--- src/rtl/instr_fetch_unit.sv ---
`default_nettype none
// instr_fetch_unit -- IF stage: PC, instruction-memory addressing and IF/ID register.
// Optional range check on fetch address enabled by defining IF_BOUNDS_CHECK_EN. Rev 1.0
module instr_fetch_unit #(
  parameter logic [31:0] RESET_PC   = 32'd0,
  parameter int unsigned MEM_WORDS  = 128,
  parameter logic [31:0] HALT_INSTR = 32'hFFFF_FFFF,
  parameter logic [31:0] NOP_INSTR  = 32'h0000_0000
) (
  input  logic        clk,
  input  logic        rst,
  input  logic        stall,
  input  logic        branch_taken,
  input  logic [31:0] branch_target,
  output logic [31:0] mem_addr,
  input  logic [31:0] mem_data,
  output logic [31:0] if_id_instr,
  output logic [31:0] if_id_npc,
  output logic        if_id_valid,
  output logic        halted,
  output logic        fetch_fault,
  output logic [15:0] fetch_count
);

`ifdef IF_BOUNDS_CHECK_EN
  localparam logic BOUNDS_EN = 1'b1;
`else
  localparam logic BOUNDS_EN = 1'b0;
`endif

  typedef enum logic [1:0] {
    BOOT = 2'd0,
    RUN  = 2'd1,
    HALT = 2'd2
  } state_t;

  state_t      state, state_nxt;
  logic [31:0] pc, pc_nxt;
  logic [31:0] instr_q, instr_nxt;
  logic [31:0] npc_q, npc_nxt;
  logic        valid_q, valid_nxt;
  logic        fault_q, fault_nxt;
  logic [15:0] count_q, count_nxt;
  logic [31:0] pc_inc;
  logic [15:0] count_inc;
  logic        out_of_range;

  assign pc_inc       = pc + 32'd1;
  assign count_inc    = (count_q == 16'hFFFF) ? count_q : count_q + 16'd1;
  // Constant-folds to zero when the range check is compiled out.
  assign out_of_range = BOUNDS_EN && (pc >= 32'(MEM_WORDS));

  always_comb begin
    state_nxt = state;
    pc_nxt    = pc;
    instr_nxt = instr_q;
    npc_nxt   = npc_q;
    valid_nxt = valid_q;
    fault_nxt = fault_q;
    count_nxt = count_q;
    case (state)
      BOOT: begin
        state_nxt = RUN;
      end
      RUN: begin
        if (branch_taken) begin
          pc_nxt    = branch_target;
          valid_nxt = 1'b0;
          instr_nxt = NOP_INSTR;
        end else if (stall) begin
          pc_nxt = pc;
        end else if (out_of_range) begin
          fault_nxt = 1'b1;
          valid_nxt = 1'b0;
          instr_nxt = NOP_INSTR;
          state_nxt = HALT;
        end else begin
          instr_nxt = mem_data;
          npc_nxt   = pc_inc;
          valid_nxt = 1'b1;
          count_nxt = count_inc;
          // A captured halt word parks the PC on itself.
          if (mem_data == HALT_INSTR) begin
            state_nxt = HALT;
          end else begin
            pc_nxt = pc_inc;
          end
        end
      end
      HALT: begin
        valid_nxt = 1'b0;
        instr_nxt = NOP_INSTR;
        if (branch_taken) begin
          pc_nxt    = branch_target;
          state_nxt = RUN;
        end
      end
      default: begin
        state_nxt = BOOT;
      end
    endcase
  end

  always_ff @(posedge clk) begin
    if (rst) begin
      state   <= BOOT;
      pc      <= RESET_PC;
      instr_q <= NOP_INSTR;
      npc_q   <= 32'd0;
      valid_q <= 1'b0;
      fault_q <= 1'b0;
      count_q <= 16'd0;
    end else begin
      state   <= state_nxt;
      pc      <= pc_nxt;
      instr_q <= instr_nxt;
      npc_q   <= npc_nxt;
      valid_q <= valid_nxt;
      fault_q <= fault_nxt;
      count_q <= count_nxt;
    end
  end

  assign mem_addr    = pc;
  assign if_id_instr = instr_q;
  assign if_id_npc   = npc_q;
  assign if_id_valid = valid_q;
  assign halted      = (state == HALT);
  assign fetch_fault = fault_q;
  assign fetch_count = count_q;

endmodule
`default_nettype wire
--- config.mk ---
export PLATFORM = ihp-sg13g2
export DESIGN_NAME = instr_fetch_unit
export DESIGN_NICKNAME = d
export VERILOG_FILES = /design/src/rtl/instr_fetch_unit.sv
export SDC_FILE = /design/constraint.sdc
export NUM_CORES = 1
export LEC_CHECK = 0
export BUFFER_PORTS_ARGS = -buffer_cell sg13g2_buf_4
export CORE_MARGIN = 30
export CORE_UTILIZATION = 48
export CTS_CLUSTER_DIAMETER = 150
export DETAILED_ROUTE_END_ITERATION = 8
export PLACE_DENSITY = 0.74
export SETUP_SLACK_MARGIN = 0.05
export SLEW_MARGIN = 15
export SYNTH_ARGS = -nofsm -noshare
export SYNTH_HDL_FRONTEND = slang
export SYNTH_SLANG_ARGS = --single-unit
--- constraint.sdc ---
create_clock -name clk -period 2 [get_ports clk]
set_clock_uncertainty 0.05 [all_clocks]
set_input_delay 0.3 -clock clk [delete_from_list [all_inputs] [get_ports clk]]
set_output_delay 0.3 -clock clk [all_outputs]
set_load 0.1 [all_outputs]
==> results.json, run 1 <==
{
  "status": "finished with violations",
  "violations": "fanout limit",
  "hold_viol": 0,
  "rows": 40,
  "arrival_ns": 1.79,
  "slew_viol_final": 0,
  "vias_per_cell": 5.55,
  "drt-initial-drc-count": 281,
  "cp_max_fo": 7,
  "rr_startpoint": "mem_addr[1]$_SDFFE_PP0P_",
  "cts_sinks": 115,
  "die-area_um2": 45400,
  "synth_comb_area_leader": "simple AND/OR/NAND/NOR gates",
  "cp_slowest_stage_delay_ns": 0.30,
  "core_area_um2": 23100,
  "clk_latency_ns": 0.36,
  "grtUsageTotal_pct": 8.28,
  "io_buffers": 181,
  "cts_buffers": 49,
  "cts_hold_buffers": 0,
  "synth_area_per_cell_um2": 15.9,
  "reg2reg_depth": 7,
  "critPathBufInv": 1,
  "metal2Wirelength_um": 15600,
  "period_needed_ns": 1.61,
  "min_path_cells": 2,
  "tns_ns": 0,
  "cts-htree-levels": 5,
  "dieHeight_um": 213,
  "cp_top_family": "simple AND/OR/NAND/NOR gates",
  "yosysUniqueCellTypes": 33,
  "io_pins": 183,
  "ys.flop_type": "dfrbpq_1",
  "maxSlewHeadroom_pct": 87.8,
  "fin_nets": 1129,
  "vias": 5947,
  "pre_cts_ws_ns": 0.184,
  "min_path_type": "input port to flip-flop",
  "postCtsSetupRepairBufs": 0,
  "overflow": 0,
  "rsz0062_at_grt": "false",
  "start_util_pct": 48.7,
  "synthSimpleGateAreaFrac_pct": 23.8,
  "synth_compound_area_share_pct": 14.2,
  "antenna_found_initial": 0,
  "grt_pass1_wl_um": 42600,
  "metal4_length_um": 519,
  "cts_root_buffer": "buf_8",
  "routed_wl_um": 28700,
  "end_kind": "flip-flop",
  "ir_worst_vdd_mv": 8.78,
  "ys_seq_elements": 115,
  "die_w_um": 213,
  "cts_tree": "built",
  "postCtsResizedCells": 0,
  "antennaDiodeCount": 0,
  "path_class": "flip-flop to flip-flop",
  "grt_max_degree": 17,
  "crit_chain": "and4_1 > and4_1 > buf_1 > and4_1 > nor2_1 > o21ai_1 > a21oi_1",
  "worst_slew_pin_slew_ns": 0.305,
  "rrSetupSlack_ns": 0.39,
  "tap_cells": 0,
  "synth_mux_area_share_pct": 0.323,
  "power_w": 0.00727,
  "setup_viol": 0,
  "place_congestion": 0.549,
  "finalNonFillerCells": 1072,
  "clk_pin_slew_ns": 0.02,
  "drtPass1Iterations": 6,
  "area_growth_pct": 44.5,
  "critPathMostFrequentCell": "and4_1",
  "leakage_nw": 554,
  "drcViolationCount": 0,
  "hold_end": "if_id_instr[12]$_SDFFE_PP0P_",
  "netlist_area_um2": 11200,
  "drv_fanout": 1,
  "grt_pass1_vias": 5996,
  "min_from": "rst",
  "hpwl_um": 23000,
  "dpl.cell_count": 1010,
  "ys_seq_area_share_pct": 50.1,
  "clk_path_buf_depth": 3,
  "regToRegEndpoint": "mem_addr[30]$_SDFFE_PP0P_",
  "cp.required_ns": 2.18,
  "wl_per_cell_um": 26.8,
  "max_freq_mhz": 620,
  "dr_wl_metal3_um": 12600,
  "drv_cap": 0,
  "cp-start-kind": "flip-flop",
  "antenna_left": 0,
  "powerDensity_nw_per_um2": 447,
  "synthCells": 708,
  "worst_slack_ns": 0.388,
  "synthXorXnorAreaFrac_pct": 5.29,
  "critical-path-slowest-cell": "and4_1",
  "ys_warn_count": 1,
  "drive_gt1_share_pct": 22.8,
  "fin_crit_sh_pct": 80.6
}
==> cells in the mapped netlist (16+ instances only) <==
| cell type | number | area [um^2] |
|---|---|---|
| xor2_1 | 16 | 232 |
| nand4_1 | 18 | 196 |
| xnor2_1 | 25 | 363 |
| or2_1 | 33 | 299 |
| nor3_1 | 35 | 318 |
| a22oi_1 | 55 | 597 |
| dfrbpq_1 | 115 | 5630 |
| nor2_1 | 127 | 922 |
| buf_1 | 47 | 341 |
| a21oi_1 | 61 | 553 |
| buf_2 | 16 | 145 |
| o21ai_1 | 48 | 435 |
==> report_power, final <==
part	total [W]	switching [W]	internal (W)
registers	0.00326	0.0000499	0.00321
clock network	0.00332	0.000932	0.00238
logic	0.000690	0.000468	0.000222
total	0.00727	0.00145	0.00582
==> flip-flops by register name, indices dropped and copies added, names as in the netlist <==
signal / cells
if_id_npc: 32
if_id_instr: 32
fetch_count: 16
if_id_valid: 1
mem_addr: 32
state: 2
==> per-stage QoR <==
step | instance area (um^2) | util, % | hold slack [ns]
after floorplan | 12100 | - | 0.293
after global placement | 14700 | 63.6 | 0.245
after detailed placement | 14700 | 63.6 | 0.248
after CTS | 16200 | 70.4 | 0.0353
after global routing | 16200 | 70.4 | 0.0327
final | 16200 | 70.4 | 0.0499
==> cell families after synthesis <==
kind of cell	after synthesis
mux	2
flops	115
buf+inv	82
other cells	2
xor+xnor	41
simple gates	301
compound gates	165
==> per-layer routing <==
metal / GRT usage, % / share of wire, %
Metal2: 20.8 / 54
Metal3: 13.1 / 44
Metal4: 0 / 1.8
Metal5: 0 / 0
==> worst max path at each step <==
stage,from,end,cells after the start
floorplan,state[1]$_SDFFE_PP0P_,mem_addr[16]$_SDFFE_PP0P_,8
global route,mem_addr[1]$_SDFFE_PP0P_,mem_addr[19]$_SDFFE_PP0P_,7
global placement,mem_data[0],mem_addr[3]$_SDFFE_PP0P_,10
finish,mem_addr[1]$_SDFFE_PP0P_,mem_addr[30]$_SDFFE_PP0P_,7
CTS,mem_addr[1]$_SDFFE_PP0P_,mem_addr[30]$_SDFFE_PP0P_,7
detailed placement,mem_data[0],mem_addr[0]$_SDFFE_PP0P_,9
==> cell type report <==
cell class / count / area [um^2]
Clock inverter: 13 / 70.8
Timing Repair Buffer: 258 / 3230
Clock buffer: 49 / 1500
Inverter: 12 / 65.3
Sequential cell: 115 / 5630
Multi-Input combinational cell: 509 / 4900
Tie cell: 116 / 842
Fill cell: 1091 / 6830
==> placed cells by master (no fill, tap or decap), types with 15 or more instances in the layout <==
cell      instances
a21oi_1          61
or2_1            33
o21ai_1          48
buf_1            70
buf_8            35
nor3_1           35
inv_1            25
nor2_1          127
buf_4           181
a22oi_1          55
xor2_1           16
nand2_1          15
dfrbpq_1        115
tiehi           115
xnor2_1          25
nand4_1          18
buf_16           16
Power figures use the tool's default switching activity.
==> run 2: changes to the inputs <==
clock period = 1.5 ns   (was 2 ns; I/O delays follow)
==> run 2 against run 1 <==
The flow still finishes with violations (fanout limit). Routed wire length rose by 3.2%. Global-route usage rose by 0.23 points. First-iteration DRC count rose by 23%. Critical path depth did not move. Largest power group unchanged. Final cell count rose by 5.4%. Design area rose by 6.1%. Count of clock-buffer cells in the layout rose by 1. Clock power rose by 34%.
==> results.json, run 2 (synthesis gave the netlist of run 1 again) <==
{
  "clk_latency_ns": 0.36,
  "mostFrequentLayoutCell": "buf_4",
  "place_congestion": 0.539,
  "cts_sinks": 115,
  "drtPass1Iterations": 4,
  "die-area_um2": 45400,
  "grtUsageTotal_pct": 8.50,
  "antenna_left": 0,
  "antenna_found_initial": 0,
  "antennaDiodeCount": 0,
  "min_path_type": "input port to flip-flop",
  "arrival_ns": 1.56,
  "final_cell_mix": "buf_4, nor2_1, tiehi",
  "tap_cells": 0,
  "ir_worst_vdd_mv": 4.98,
  "die_w_um": 213,
  "vias": 6166,
  "powerDensity_nw_per_um2": 569,
  "cts_buffers": 49,
  "core_area_um2": 23100,
  "worst_slew_pin_slew_ns": 0.235,
  "io_pins": 183,
  "rows": 40,
  "status": "finished with violations",
  "drcViolationCount": 0,
  "cp.required_ns": 1.69,
  "overflow": 0,
  "grt_pass1_vias": 6277,
  "wl_per_cell_um": 26.2,
  "dpl.cell_count": 1048,
  "slew_viol_final": 0,
  "clk_pin_slew_ns": 0.02,
  "io_buffers": 181,
  "drt-initial-drc-count": 347,
  "hpwl_um": 23600,
  "period_needed_ns": 1.37,
  "tns_ns": 0,
  "max_freq_mhz": 728,
  "setup_viol": 0,
  "power_w": 0.00981,
  "routed_wl_um": 29600,
  "cts_tree": "built",
  "cts_root_buffer": "buf_8",
  "rsz0062_at_grt": "true",
  "fin_hold_ws_ns": 0.0158,
  "finalNonFillerCells": 1130,
  "area_growth_pct": 53.4,
  "hold_viol": 0,
  "drv_cap": 0,
  "clk_path_buf_depth": 3,
  "path_class": "flip-flop to flip-flop",
  "grt_pass1_wl_um": 43900,
  "fin_crit_sh_pct": 91.5,
  "grt_max_degree": 17,
  "fin_nets": 1186,
  "vias_per_cell": 5.46,
  "start_util_pct": 48.7,
  "maxSlewHeadroom_pct": 90.6,
  "cp_max_fo": 6,
  "cp-start-kind": "flip-flop",
  "leakage_nw": 511,
  "drv_fanout": 1,
  "nFillCells": 1044,
  "drive_gt1_share_pct": 28.8,
  "dieHeight_um": 213,
  "end_kind": "flip-flop",
  "violations": "fanout limit",
  "cts-htree-levels": 5
}
[run 2: cell count changes in the layout (fill, tap and decap cells not counted), moves of 6 or more]
cell,previous run,this run
dfrbpq_1,115,78
buf_4,181,187
buf_1,70,86
buf_8,35,46
dlygate4sd3_1,0,11
dfrbpq_2,0,37
buf_2,5,16
[run 2: path summary, 6_finish.rpt]
path                                     start                           end  slack, ns  cells after the start
setup / recovery     mem_addr[10]$_SDFFE_PP0P_     mem_addr[28]$_SDFFE_PP0P_       0.13                      7
hold / removal                    mem_data[13]  if_id_instr[13]$_SDFFE_PP0P_       0.02                      3
setup reg to reg     mem_addr[10]$_SDFFE_PP0P_     mem_addr[28]$_SDFFE_PP0P_       0.13                      7
hold reg to reg   if_id_instr[19]$_SDFFE_PP0P_  if_id_instr[19]$_SDFFE_PP0P_       0.25                      2
[run 2: layout make-up]
type	count	area (um^2)	area share [%]
clock buffer	50	1510	8.77
multi-input combinational	509	4950	28.7
inverter	12	65.3	0.379
clock inverter	13	70.8	0.410
tie	116	842	4.88
timing repair buffer	315	4100	23.8
sequential	115	5700	33.1
[run 2: worst max-delay path, stage by stage, from the launching register on]
cell and delay [ns]:
dfrbpq_2 0.18, and4_1 0.21, and4_2 0.27, buf_1 0.13, nand3_1 0.14, nor2b_1 0.11, o21ai_1 0.09, a21oi_1 0.07
[run 2: metal layers]
metal	routed length (um)	track usage, %
Metal2	16400	21.9
Metal3	12500	12.9
Metal4	825	0.174
Metal5	0	0
[run 2: repair_timing]
action / 4_1_cts / 5_1_grt
hold endpoints to repair: 10 / 2
hold buffers: 9 / 2
gates cloned: 0 / 0
setup buffers: 1 / 8
setup endpoints to repair: 11 / 20
pin swaps: 1 / 5
resized for setup: 4 / 11
[run 2: metrics by stage]
step	util [%]	setup slack, ns	cell area, um^2
after CTS	74.0	0.0461	17100
after global placement	66.4	-0.0794	15300
after global routing	74.7	0.0473	17200
final	74.7	0.127	17200
after floorplan	-	-0.0412	12300
after detailed placement	66.4	-0.223	15300
[run 2: where the power goes]
group          total, W  internal (W)  switching, W
registers       0.00435       0.00430     0.0000537
logic           0.00102      0.000367      0.000654
clock network   0.00444       0.00319       0.00125
total           0.00981       0.00785       0.00196
==> run 3: changes to the inputs <==
--- a/constraint.sdc
+++ b/constraint.sdc
@@ -3,3 +3,3 @@
 set_input_delay 0.225 -clock clk [delete_from_list [all_inputs] [get_ports clk]]
 set_output_delay 0.225 -clock clk [all_outputs]
-set_load 0.1 [all_outputs]
+set_load 0.01 [all_outputs]
==> run 3 against run 2 <==
The flow still finishes with violations (fanout limit). Global-route usage grew 0.25 points. Worst hold slack gained 0.0088 ns. Via count grew 1.2%. Die area is the same. Critical path depth is the same. Non-clock buffer count grew 26. Register-to-register slack lost 0.03 ns. Sequential share of layout area shrank 0.28 points. First-iteration DRC count shrank 11%. Routed wire length grew 2.1%. Flip-flop and latch count is the same.
==> results.json, run 3 (synthesis gave the netlist of run 1 again) <==
{
  "metal2Wirelength_um": 16900,
  "max_freq_mhz": 714,
  "violations": "fanout limit",
  "fin_crit_sh_pct": 93.3,
  "p_sw_w": 0.00164,
  "leakage_nw": 517,
  "grt_max_degree": 17,
  "metal4_length_um": 633,
  "sw_frac_of_total_pct": 17.3,
  "dieHeight_um": 213,
  "grt_pass1_vias": 6209,
  "hpwl_um": 23900,
  "crit_chain": "and4_1 > and4_2 > buf_8 > nand3_1 > nor2b_2 > o21ai_1 > a21oi_2",
  "cp_slowest_stage_delay_ns": 0.29,
  "io_buffers": 181,
  "min_path_type": "input port to flip-flop",
  "cp-start-kind": "flip-flop",
  "slew_viol_final": 0,
  "clk_pin_slew_ns": 0.02,
  "vias": 6238,
  "place_congestion": 0.555,
  "hold_viol": 0,
  "clk_path_buf_depth": 3,
  "drt-initial-drc-count": 308,
  "io_pins": 183,
  "arrival_ns": 1.59,
  "critical-path-slowest-cell": "and4_2",
  "cp_max_fo": 7,
  "reg2reg_depth": 7,
  "pwr-share-clk_pct": 46.8,
  "wl_per_cell_um": 26.2,
  "fin_nets": 1212,
  "rsz0062_at_grt": "true",
  "start_util_pct": 48.7,
  "routed_wl_um": 30300,
  "power_frac_comb_pct": 7.3,
  "drcViolationCount": 0,
  "vias_per_cell": 5.40,
  "grtUsageTotal_pct": 8.76,
  "core_area_um2": 23100,
  "mostFrequentLayoutCell": "buf_4",
  "drtPass1Iterations": 4,
  "dr_wl_metal3_um": 12800,
  "clk_latency_ns": 0.38,
  "cts_root_buffer": "buf_8",
  "pre_cts_ws_ns": -0.171,
  "cts_buffers": 49,
  "rows": 40,
  "min_path_cells": 3,
  "cts-htree-levels": 5,
  "grt_pass1_wl_um": 44500,
  "final_cell_mix": "buf_4, nor2_1, buf_1",
  "area_growth_pct": 52.9,
  "cp.required_ns": 1.69,
  "antennaDiodeCount": 0,
  "period_needed_ns": 1.40,
  "crit_cells": 7,
  "status": "finished with violations",
  "cp_top_family": "simple AND/OR/NAND/NOR gates",
  "nFillCells": 1020,
  "cts_tree": "built",
  "drv_cap": 0,
  "powerDensity_nw_per_um2": 550,
  "worst_slew_pin_slew_ns": 0.234,
  "tap_cells": 0,
  "sequentialPowerShare_pct": 45.8,
  "dpl_cell_area_um2": 15300,
  "p_int_w": 0.00781,
  "die_w_um": 213,
  "path_class": "flip-flop to flip-flop",
  "overflow": 0,
  "design_area_um2": 17200,
  "end_kind": "flip-flop",
  "worst_slack_ns": 0.0999,
  "drive_gt1_share_pct": 24.2,
  "critPathBufInv": 1,
  "setup_viol": 0,
  "drv_fanout": 1,
  "antenna_found_initial": 0,
  "die-area_um2": 45400,
  "ir_worst_vdd_mv": 16.9,
  "cts_sinks": 115,
  "maxSlewHeadroom_pct": 90.7,
  "antenna_left": 0
}
## run 3: power groups by stage
| stage | Combinational [W] | Sequential (W) | Clock [W] |
|---|---|---|---|
| final | 0.000693 | 0.00433 | 0.00443 |
| after global routing | 0.000760 | 0.00434 | 0.00463 |
| after CTS | 0.000680 | 0.00433 | 0.00445 |
| after detailed placement | 0.000663 | 0.00436 | 0 |
| after global placement | 0.000655 | 0.00436 | 0 |
| after floorplan | 0.000270 | 0.00437 | 0 |
## run 3: cell type report
| type | count | area [um^2] | share of cell area (%) |
|---|---|---|---|
| multi-input cells | 509 | 4950 | 28.8 |
| repair buffers | 341 | 4130 | 24.0 |
| clock inverters | 13 | 70.8 | 0.412 |
| tie cells | 116 | 842 | 4.90 |
| inverters | 12 | 65.3 | 0.380 |
| flip-flops and latches | 115 | 5640 | 32.8 |
| clock buffers | 49 | 1500 | 8.75 |
## run 3: per-stage QoR
stage          TNS (ns)  instances  power, W  utilization (%)  hold slack [ns]
2_1_floorplan         0        822   0.00464                -            0.256
3_3_place_gp      -5.59       1072   0.00501             66.2            0.247
3_5_place_dp      -3.60       1073   0.00502             66.2            0.250
4_1_cts               0       1142   0.00946             73.6          0.00495
5_1_grt               0       1155   0.00973             74.5          0.00691
6_report              0       1155   0.00945             74.5           0.0246
## run 3: worst paths after layout
kind,slack (ns),endpoint,startpoint
worst max register to register,0.1,mem_addr[28]$_SDFFE_PP0P_,mem_addr[2]$_SDFFE_PP0P_
worst min-delay path,0.02,if_id_instr[23]$_SDFFE_PP0P_,mem_data[23]
worst min register to register,0.26,if_id_instr[1]$_SDFFE_PP0P_,if_id_instr[1]$_SDFFE_PP0P_
worst max-delay path,0.1,mem_addr[28]$_SDFFE_PP0P_,mem_addr[2]$_SDFFE_PP0P_
## run 3: routing by layer
metal	up-vias	track usage [%]	share of wire (%)
Metal1	3308	-	-
Metal2	2811	22.5	56
Metal3	119	13.5	42
Metal4	0	0	2.1
Metal5	-	0	0
## run 3: repair_timing
action,CTS,global route
hold buffers,7,1
setup endpoints to repair,0,45
resized for setup,0,27
hold endpoints to repair,7,1
setup buffers,0,12
## run 3: worst register-to-register path: cells and delay by family (launching register included)
kind	cells	stage delay, ns
and+or+nand+nor	4	0.75
AOI/OAI and AO/OA	2	0.19
DFF	1	0.18
buffers and inverters	1	0.11
